**config.mk**
```make
export PLATFORM = ihp-sg13g2
export DESIGN_NAME = key_entry_capture
export DESIGN_NICKNAME = d
export VERILOG_FILES = /design/src/rtl/key_entry_pkg.sv /design/src/rtl/key_entry_capture_debounce.sv /design/src/rtl/key_entry_capture.sv
export SDC_FILE = /design/constraint.sdc
export NUM_CORES = 1
export LEC_CHECK = 0
export BUFFER_PORTS_ARGS = -buffer_cell sg13g2_buf_2
export CAP_MARGIN = 30
export CORE_ASPECT_RATIO = 0.9
export CORE_MARGIN = 18
export CORE_UTILIZATION = 56
export CTS_CLUSTER_DIAMETER = 150
export CTS_CLUSTER_SIZE = 6
export DETAILED_ROUTE_END_ITERATION = 8
export PLACE_DENSITY_LB_ADDON = 0.12
export SKIP_CTS_REPAIR_TIMING = 1
export SLEW_MARGIN = 10
export SYNTH_ARGS = -nofsm -noshare
export SYNTH_HDL_FRONTEND = slang
export SYNTH_SLANG_ARGS = --single-unit
export TNS_END_PERCENT = 20
```
**constraint.sdc**
```tcl
create_clock -name ref_clk_clk -period 2.3 [get_ports ref_clk_clk]
set_clock_uncertainty 0.15 [all_clocks]
set_input_delay 0.69 -clock ref_clk_clk [delete_from_list [all_inputs] [get_ports ref_clk_clk]]
set_output_delay 0.69 -clock ref_clk_clk [all_outputs]
set_load 0.01 [all_outputs]
```
**src/rtl/key_entry_pkg.sv**
```systemverilog
// rtl/key_entry_pkg.sv - shared constants and entry type for key entry capture
package key_entry_pkg;

   localparam int KEY_N        = 4;
   localparam int KEY_IDX_W    = 2;
   localparam int SW_W_DEFAULT = 18;

   typedef struct packed {
      logic [KEY_IDX_W-1:0]    key;
      logic [SW_W_DEFAULT-1:0] sw;
   } entry_t;

endpackage

```
**src/rtl/key_entry_capture_debounce.sv**
```systemverilog
// rtl/key_entry_capture_debounce.sv - synchroniser, debouncer and press pulse for one key
module key_debounce
   import key_entry_pkg::*;
#(
   parameter int DEBOUNCE_CYCLES = 500000
) (
   input  logic clk,
   input  logic reset,
   input  logic key_n,
   output logic press
);

   localparam int CNT_W = $clog2(DEBOUNCE_CYCLES);

   logic             sync1;
   logic             sync2;
   logic             stable;
   logic [CNT_W-1:0] cnt;

   // Two-flop synchroniser, then accept a new level only after it has been
   // seen continuously; press pulses in the cycle after stable drops to 0.
   always_ff @(posedge clk) begin
      if (reset) begin
         sync1  <= 1'b1;
         sync2  <= 1'b1;
         stable <= 1'b1;
         cnt    <= '0;
         press  <= 1'b0;
      end else begin
         sync1 <= key_n;
         sync2 <= sync1;
         press <= 1'b0;
         if (sync2 == stable) begin
            cnt <= '0;
         end else if (cnt == CNT_W'(DEBOUNCE_CYCLES - 1)) begin
            stable <= sync2;
            cnt    <= '0;
            press  <= stable;
         end else begin
            cnt <= cnt + 1'b1;
         end
      end
   end

endmodule

```
**src/rtl/key_entry_capture.sv**
```systemverilog
// rtl/key_entry_capture.sv - debounced key press capture into a FWFT FIFO
module key_entry_capture
   import key_entry_pkg::*;
#(
   parameter int DEBOUNCE_CYCLES = 500000,
   parameter int DEPTH           = 4,
   parameter int SW_W            = SW_W_DEFAULT
) (
   input  logic                   ref_clk_clk,
   input  logic                   ref_reset_reset,
   input  logic [KEY_N-1:0]       key_n,
   input  logic [SW_W-1:0]        switches,
   input  logic                   rd_en,
   output logic                   rd_valid,
   output logic [SW_W-1:0]        rd_sw,
   output logic [KEY_IDX_W-1:0]   rd_key,
   output logic [$clog2(DEPTH):0] count,
   output logic                   overflow,
   input  logic                   clear_ovf
);

   localparam int PTR_W = $clog2(DEPTH);
   localparam int CNT_W = PTR_W + 1;
   localparam int ENT_W = KEY_IDX_W + SW_W;

   logic [KEY_N-1:0]     press;
   logic [SW_W-1:0]      sw_s1;
   logic [SW_W-1:0]      sw_s2;
   logic [ENT_W-1:0]     mem [DEPTH];
   logic [PTR_W-1:0]     rd_ptr;
   logic [PTR_W-1:0]     wr_ptr;
   logic [KEY_IDX_W-1:0] sel_key;
   logic                 any_press;
   logic                 multi_press;
   logic                 full;
   logic                 pop;
   logic                 push;
   logic                 drop;

   for (genvar g = 0; g < KEY_N; g++) begin : g_key
      key_debounce #(
         .DEBOUNCE_CYCLES(DEBOUNCE_CYCLES)
      ) u_debounce (
         .clk   (ref_clk_clk),
         .reset (ref_reset_reset),
         .key_n (key_n[g]),
         .press (press[g])
      );
   end

   // Switch synchroniser; same two-stage delay as the keys so the snapshot
   // lines up with the press pulse.
   always_ff @(posedge ref_clk_clk) begin
      if (ref_reset_reset) begin
         sw_s1 <= '0;
         sw_s2 <= '0;
      end else begin
         sw_s1 <= switches;
         sw_s2 <= sw_s1;
      end
   end

   // Lowest key index wins; any extra press, or a push into a full FIFO
   // with no pop to make room, counts as a drop.
   always_comb begin
      sel_key = '0;
      for (int i = KEY_N - 1; i >= 0; i--) begin
         if (press[i]) sel_key = KEY_IDX_W'(i);
      end
      any_press   = |press;
      multi_press = $countones(press) > 1;
      full        = (count == CNT_W'(DEPTH));
      pop         = rd_en && (count != '0);
      push        = any_press && (!full || pop);
      drop        = multi_press || (any_press && !push);
   end

   // Circular buffer storage, pointers, occupancy and sticky overflow.
   always_ff @(posedge ref_clk_clk) begin
      if (ref_reset_reset) begin
         rd_ptr   <= '0;
         wr_ptr   <= '0;
         count    <= '0;
         overflow <= 1'b0;
         for (int i = 0; i < DEPTH; i++) mem[i] <= '0;
      end else begin
         if (push) begin
            mem[wr_ptr] <= {sel_key, sw_s2};
            wr_ptr      <= wr_ptr + 1'b1;
         end
         if (pop) rd_ptr <= rd_ptr + 1'b1;
         count <= count + CNT_W'(push) - CNT_W'(pop);
         if (drop) overflow <= 1'b1;
         else if (clear_ovf) overflow <= 1'b0;
      end
   end

   assign rd_valid        = (count != '0);
   assign {rd_key, rd_sw} = mem[rd_ptr];

endmodule
```
==> results of run 1 <==
==> cells in the mapped netlist <==
| cell type | instances | area, um^2 |
|---|---|---|
| a21oi_1 | 32 | 290 |
| a221oi_1 | 4 | 58.1 |
| a22oi_1 | 1 | 10.8 |
| and2_1 | 4 | 36.3 |
| and3_1 | 4 | 50.8 |
| and4_1 | 6 | 87.1 |
| buf_1 | 40 | 290 |
| buf_2 | 17 | 154 |
| buf_4 | 19 | 276 |
| buf_8 | 3 | 70.8 |
| dfrbpq_1 | 218 | 10700 |
| inv_1 | 29 | 158 |
| mux2_1 | 68 | 1230 |
| mux4_1 | 20 | 762 |
| nand2_1 | 37 | 269 |
| nand2_2 | 1 | 10.9 |
| nand2b_1 | 23 | 209 |
| nand3_1 | 25 | 227 |
| nand3b_1 | 4 | 50.8 |
| nand4_1 | 29 | 316 |
| nor2_1 | 62 | 450 |
| nor2_2 | 1 | 10.9 |
| nor2b_1 | 98 | 889 |
| nor3_1 | 48 | 435 |
| nor3_2 | 2 | 32.7 |
| nor4_1 | 29 | 316 |
| nor4_2 | 3 | 65.3 |
| o21ai_1 | 8 | 72.6 |
| or2_1 | 15 | 136 |
| or3_1 | 5 | 63.5 |
| or4_1 | 5 | 72.6 |
| tiehi | 1 | 7.26 |
| xnor2_1 | 55 | 798 |
| xor2_1 | 17 | 247 |
==> path summary, 6_finish.rpt <==
path                                 from    endpoint  slack (ps)  cells past startpoint
worst max-delay path            flip-flop    rd_sw[6]         150                      3
worst max register to register   count[1]  mem[2][13]         710                      5
worst min register to register  sw_s1[15]   sw_s2[15]         100                      1
worst min-delay path            sw_s1[15]   sw_s2[15]         100                      1
==> power by group through the flow <==
stage / logic, mW / registers (mW) / clock network (mW)
final: 0.120 / 5.17 / 4.02
after global routing: 0.139 / 5.17 / 4.21
after CTS: 0.116 / 5.17 / 4.06
after detailed placement: 0.115 / 5.21 / 0
after global placement: 0.114 / 5.21 / 0
after floorplan: 0.0873 / 5.20 / 0
==> flip-flops by register name, indices dropped and copies added (netlist names), named ones only <==
name / flops
overflow: 1
sw_s1: 18
g_key.u_debounce.sync2: 4
mem: 80
g_key.u_debounce.stable: 4
rd_ptr: 2
wr_ptr: 2
g_key.u_debounce.cnt: 76
g_key.u_debounce.press: 4
g_key.u_debounce.sync1: 4
count: 3
sw_s2: 18
==> per-layer routing <==
layer	routed length [um]	part of all wire	vias up	GRT usage
Metal2	14900	0.55	2928	0.184
Metal4	260	0.0097	0	0.000710
Metal5	0	0	-	0
Metal1	-	-	3769	-
Metal3	11800	0.44	49	0.123
==> stage by stage <==
stage	util	setup WS (ps)
after floorplan	-	576
after global placement	0.627	242
after detailed placement	0.627	204
after CTS	0.689	108
after global routing	0.689	57.2
final	0.689	150
==> cell families after synthesis <==
group | share of synthesized area
muxes | 0.106
AOI/OAI and AO/OA | 0.0229
and+or+nand+nor | 0.198
other | 0.000385
DFF | 0.567
xor gates and xnor gates | 0.0555
buffers and inverters | 0.0504
==> placed cells by master (no fill, tap or decap), types with 20 or more instances in the layout <==
| master | count |
|---|---|
| dfrbpq_1 | 218 |
| tiehi | 218 |
| nor2b_1 | 98 |
| mux2_1 | 68 |
| nor2_1 | 62 |
| buf_1 | 58 |
| buf_2 | 57 |
| xnor2_1 | 55 |
| nor3_1 | 48 |
| buf_16 | 40 |
| nand2_1 | 37 |
| a21oi_1 | 32 |
| inv_1 | 29 |
| nor4_1 | 29 |
| nand4_1 | 29 |
| nand3_1 | 25 |
| nand2b_1 | 23 |
| mux4_1 | 20 |
==> final cells by class <==
class | count | area (um^2) | area share
clock buffer | 49 | 2030 | 0.0896
clock inverter | 1 | 10.9 | 0.000482
inverter | 29 | 158 | 0.00698
multi-input combinational | 606 | 7200 | 0.318
sequential | 218 | 10700 | 0.472
tie | 218 | 1580 | 0.0700
timing repair buffer | 116 | 953 | 0.0421
==> out/metrics.cfg, run 1 <==
[clocking]
path_clk_slew_ps = 20
numClockSinks = 218
cts_made_buffers = 46
root_buffer = buf_8
htreeDepth = 3
clk_latency_ps = 300
clock_path_buffers = 3
cts_tree = built

[route]
drt-pass1-iter-count = 4
drtIter0Drc = 270
vias_per_cell = 5.45
vias = 6746
drc = 0
antenna_left = 0
wire_per_inst_um = 21.7
wl_um = 26900

[timing]
hold_viol_final = 0
finalSetupViolCount = 0
slew_violations = 0
fmax_mhz = 465
drv_fanout = 0
tightestPinTransition_ps = 426
timing.hold.ws_ps = 104
fin_setup_tns_ps = 0
finalCriticalPeriod_ps = 2150
rsz0062_at_grt = no
slew_headroom = 0.830
finalCritPeriodShare = 0.935

[floorplanning]
fp-row-count = 45
ioPinCount = 51
start_util = 0.574
taps = 0
core_area_um2 = 32800
dieArea_um2 = 48200
die_x_um = 229
dieHeight_um = 210

[critical_path]
arrival_ps = 1310
criticalPathCategory = reg2out
worstPathMaxFanout = 8
critical-path-slowest-cell = dfrbpq_1
path_delay_family = buffers and inverters
path_buf_inv = 2
endpoint_kind = output pin
cp_common_cell = buf_2
critPathRequiredTime_ps = 1460
start_kind = flip-flop
crit_chain = buf_2 -> mux4_1 -> buf_2
worst_path_largest_cell_delay_ps = 350

[placement]
place_hpwl_um = 19900
place_area_um2 = 20600
dp.cells = 1187
place.gp.congestion = 0.463
io_buffer_count = 50

[grt]
antenna_found_initial = 0
grt_pass1_wl_um = 44300
overflow = 0
grt_usage = 0.0754
grt_max_degree = 9
grt_pass1_vias = 7126

[yosys]
syn_inst = 933
synth_seq_cells = 218
ys_seq_area_frac = 0.567
syn_area_um2 = 18800
ys_types = 34
yosysWarnings = 1
postSynthAreaPerCell_um2 = 20.2

[final_layout]
finalNetCount = 1261
drive_above_1_share = 0.0930
fillCellCount = 1484
fin_cells = 1237
diodes = 0
final_cell_area_um2 = 22600
area_delta_synth_final_pct = 20.0

[pwr]
vdd_drop_max_mv = 5.95
combPwrFrac = 0.013
p_seq_frac = 0.555
power.switching_mw = 1.31
cellPowerDensity_nw_per_um2 = 412
power.total_mw = 9.31
leakage_nw = 774
clock_power_share = 0.432
intPower_mw = 7.99
netSwitchingFraction = 0.141

[job]
cap_viol_max_count = 0

[worst_hold_path]
min_path_type = reg2reg

[status]
status = completed

(Power assumes the default switching activity.)
==> run 2, diff against run 1 <==
--- a/config.mk
+++ b/config.mk
@@ -7,7 +7,7 @@
 export LEC_CHECK = 0
 export BUFFER_PORTS_ARGS = -buffer_cell sg13g2_buf_2
 export CAP_MARGIN = 30
-export CORE_ASPECT_RATIO = 0.9
+export CORE_ASPECT_RATIO = 0.8
 export CORE_MARGIN = 18
 export CORE_UTILIZATION = 56
 export CTS_CLUSTER_DIAMETER = 150
==> out/metrics.cfg, run 2 (synthesized netlist as in run 1, its figures left out) <==
[status]
status = completed

[pwr]
vdd_drop_max_mv = 4.48
cellPowerDensity_nw_per_um2 = 411
leakage_nw = 797

[critical_path]
arrival_ps = 1170
critPathRequiredTime_ps = 1460
criticalPathCategory = reg2out
start_kind = flip-flop
endpoint_kind = output pin
worstPathMaxFanout = 7

[route]
wl_um = 27000
metal3_length_um = 12700
drc = 0
highest_layer = Metal4
wire_per_inst_um = 21.7
drtIter0Drc = 355
vias_per_cell = 5.48
vias = 6801
wl_metal4_um = 282
drt-pass1-iter-count = 5
wl_metal2_um = 14000
antenna_left = 0

[grt]
grt_pass1_wl_um = 44600
grt_pass1_vias = 7312
grt_usage = 0.0765
grt_max_degree = 9
overflow = 0
antenna_found_initial = 0

[final_layout]
multi_input_area_um2 = 7200
final_core_util = 0.681
fillCellCount = 1519
area_delta_synth_final_pct = 20.2
diodes = 0
layout_common_cells = dfrbpq_1, tiehi, nor2b_1
finalNetCount = 1266
drive_above_1_share = 0.0894
largest_reg_flops = 80
ff_latch_area_um2 = 10700
reg_top3 = mem (80), g_key.u_debounce.cnt (76)
regMostFlops = mem

[timing]
hold_viol_final = 0
finalCriticalPeriod_ps = 2010
finalCritPeriodShare = 0.873
slew_violations = 0
fin_ws_ps = 292
finalSetupViolCount = 0
fin_setup_tns_ps = 0
slew_headroom = 0.839
tightestPinTransition_ps = 403
fmax_mhz = 498
rsz0062_at_grt = no
drv_fanout = 0

[placement]
io_buffer_count = 50
pre_cts_ws_ps = 272
place.gp.congestion = 0.485
place_hpwl_um = 20000

[clocking]
numClockSinks = 218
htreeDepth = 3
root_buffer = buf_8
clock_path_buffers = 3
path_clk_slew_ps = 20
cts_made_buffers = 46
clk_latency_ps = 300
cts_tree = built

[floorplanning]
taps = 0
start_util = 0.567
dieHeight_um = 200
fp-row-count = 43
ioPinCount = 51
dieArea_um2 = 48200
core_area_um2 = 33200
die_x_um = 241

[job]
cap_viol_max_count = 0

[worst_hold_path]
min_path_type = reg2reg

[run 2: cell types whose count changed in the layout (fill, tap and decap cells not counted), sizes merged]
cell	before	now
buf	165	170
[run 2: critical path: stages, from the launching register on]
cell and delay [ps]:
dfrbpq_1 230, buf_2 230, mux4_1 310, buf_2 100
[run 2: final cells by class]
class,instances,share of cell area
clock buffer,49,0.0895
clock inverter,1,0.000481
inverter,29,0.00697
timing repair buffer,121,0.0434
multi-input combinational,606,0.318
tie,218,0.0699
sequential,218,0.472
[run 2: where the power goes]
group          internal (mW)  switching [mW]  total [mW]
Clock                   2.80            1.21        4.02
Combinational         0.0371          0.0829       0.120
Sequential              5.15          0.0150        5.17
[run 2: layer usage]
metal | up-vias | track usage
Metal1 | 3778 | -
Metal2 | 2964 | 0.183
Metal3 | 59 | 0.129
Metal4 | 0 | 0.000371
Metal5 | - | 0
[run 2: worst paths after layout]
check	depth (start not counted)	to	startpoint	slack (ps)
worst max-delay path	3	rd_key[0]	flip-flop	290
worst min-delay path	1	sw_s2[2]	sw_s1[2]	100
worst max register to register	5	mem[1][5]	count[2]	680
worst min register to register	1	sw_s2[2]	sw_s1[2]	100
[run 2: stage by stage]
| stage | total power [mW] | hold WS, ps | instances | instance area, um^2 |
|---|---|---|---|---|
| 6_report | 9.31 | 104 | 1242 | 22600 |
| 5_1_grt | 9.53 | 112 | 1242 | 22600 |
| 4_1_cts | 9.36 | 104 | 1242 | 22600 |
| 3_5_place_dp | 5.32 | 98.9 | 1192 | 20600 |
| 3_3_place_gp | 5.32 | 97.0 | 1192 | 20600 |
| 2_1_floorplan | 5.29 | 96.4 | 1150 | 20400 |
==> run 3, diff against run 2 <==
--- a/config.mk
+++ b/config.mk
@@ -5,6 +5,7 @@
 export SDC_FILE = /design/constraint.sdc
 export NUM_CORES = 1
 export LEC_CHECK = 0
+export ABC_AREA = 1
 export BUFFER_PORTS_ARGS = -buffer_cell sg13g2_buf_2
 export CAP_MARGIN = 30
 export CORE_ASPECT_RATIO = 0.8
@@ -13,6 +14,7 @@
 export CTS_CLUSTER_DIAMETER = 150
 export CTS_CLUSTER_SIZE = 6
 export DETAILED_ROUTE_END_ITERATION = 8
+export GPL_TIMING_DRIVEN = 0
 export PLACE_DENSITY_LB_ADDON = 0.12
 export SKIP_CTS_REPAIR_TIMING = 1
 export SLEW_MARGIN = 10
==> out/metrics.cfg, run 3 <==
[status]
status = completed

[yosys]
synth_commonest_cells = dfrbpq_1, nand2_1, nor2_1, inv_1, o21ai_1
synthFlopType = dfrbpq_1
yosysWarnings = 1
synth_area_leaders = dfrbpq_1, nand2_1, o21ai_1
synth_top_area_frac = 0.618
ys_types = 27
yosysMostFrequentCell = dfrbpq_1
synth_top_cell_by_area = dfrbpq_1
syn_area_um2 = 17300
postSynthAreaPerCell_um2 = 16.8
ys_seq_area_frac = 0.618
syn_inst = 1027
synth_seq_cells = 218

[timing]
tightestPinTransition_ps = 263
finalSetupViolCount = 0
slew_headroom = 0.895
fmax_mhz = 456
finalCritPeriodShare = 0.953
drv_fanout = 0
timing.hold.ws_ps = 99.5
hold_viol_final = 0
finalCriticalPeriod_ps = 2190
slew_violations = 0
rsz0062_at_grt = no

[route]
wl_um = 29200
drtIter0Drc = 364
wire_per_inst_um = 21.0
antenna_left = 0
vias_per_cell = 5.40
vias = 7502
drt-pass1-iter-count = 4
drc = 0

[grt]
grt_usage = 0.0884
grt_max_degree = 9
grtUsagemetal2 = 0.229
grtUsagemetal3 = 0.135
grt_pass1_wl_um = 47100
overflow = 0
grt_pass1_vias = 7532
busiest_layer = Metal2
use_metal4 = 0.00230
antenna_found_initial = 0

[clocking]
numClockSinks = 218
clock_path_buffers = 3
cts_tree = built
root_buffer = buf_8
path_clk_slew_ps = 20
clk_latency_ps = 300
htreeDepth = 3
cts_made_buffers = 46

[pwr]
clock_power_share = 0.410
vdd_drop_max_mv = 7.91
cellPowerDensity_nw_per_um2 = 451
p_seq_frac = 0.535
combPwrFrac = 0.054
power.switching_mw = 1.61
leakage_nw = 673
intPower_mw = 8.17
netSwitchingFraction = 0.164
power.total_mw = 9.78

[critical_path]
arrival_ps = 1350
worstPathMaxFanout = 8
reg2reg_slack_ps = 290
start_kind = flip-flop
critical-path-slowest-cell = buf_1
endpoint_kind = output pin
critPathRequiredTime_ps = 1460
cp_common_cell = buf_1
criticalPathCategory = reg2out
crit_chain = buf_1 -> buf_1 -> buf_1 -> a21oi_1 -> a22oi_1 -> buf_2
worst_path_largest_cell_delay_ps = 250
path_delay_family = buffers and inverters
path_buf_inv = 4

[placement]
place.gp.congestion = 0.471
dp.cells = 1338
place_hpwl_um = 21600
io_buffer_count = 49
place_area_um2 = 19600

[floorplanning]
fp-row-count = 41
ioPinCount = 51
taps = 0
core_area_um2 = 30400
dieHeight_um = 193
start_util = 0.569
dieArea_um2 = 44900
die_x_um = 232

[final_layout]
reg_top3 = mem (80), g_key.u_debounce.cnt (76)
final_cell_area_um2 = 21700
regMostFlops = mem
largest_reg_flops = 80
diodes = 0
fin_cells = 1388
fillCellCount = 1390
drive_above_1_share = 0.0929
finalNetCount = 1412
layout_common_cells = dfrbpq_1, tiehi, nand2_1
area_delta_synth_final_pct = 25.4

[worst_hold_path]
min_path_type = reg2reg

[job]
cap_viol_max_count = 0

run 3: final timing paths:
| path | start | end | depth (start not counted) |
|---|---|---|---|
| worst max-delay path | flip-flop | rd_key[0] | 6 |
| worst min-delay path | sw_s1[8] | sw_s2[8] | 1 |
| worst max register to register | g_key[1].u_debounce.cnt[0] | g_key[1].u_debounce.cnt[18] | 11 |
| worst min register to register | sw_s1[8] | sw_s2[8] | 1 |
run 3: logic make-up (layout without fill, tap and decap cells):
family	after synthesis	after routing	share of synthesized area
and+or+nand+nor	492	492	0.237
DFF	218	218	0.618
AOI/OAI and AO/OA	166	166	0.0898
buffers and inverters	144	288	0.0502
xor gates and xnor gates	6	6	0.00504
other	1	218	0.000420
run 3: final cells by class:
type                            instances  area [um^2]  area share
Buffer                                 46          334      0.0154
Clock buffer                           49         2030      0.0935
Clock inverter                          1         10.9    0.000502
Inverter                               98          533      0.0246
Multi-Input combinational cell        664         5730       0.264
Sequential cell                       218        10700       0.493
Tie cell                              218         1580      0.0730
Timing Repair Buffer                   94          778      0.0359
run 3: through the flow:
step                      utilization  setup slack [ps]  TNS [ps]
after detailed placement        0.647             -93.2     -1300
after global placement          0.636               135         0
after global routing            0.714              4.70         0
after floorplan                     -               565         0
after CTS                       0.714              68.1         0
final                           0.714               109         0
run 3: layer usage:
metal   share of wire  wire [um]
Metal5         0.0027         79
Metal4          0.051       1480
Metal3           0.41      12000
Metal2           0.54      15600
run 3: power by group through the flow:
stage | Clock (mW) | Sequential (mW) | Combinational, mW
floorplan | 0 | 5.26 | 0.283
global placement | 0 | 5.27 | 0.464
detailed placement | 0 | 5.27 | 0.514
CTS | 4.05 | 5.23 | 0.518
global route | 4.21 | 5.24 | 0.593
finish | 4.01 | 5.23 | 0.532
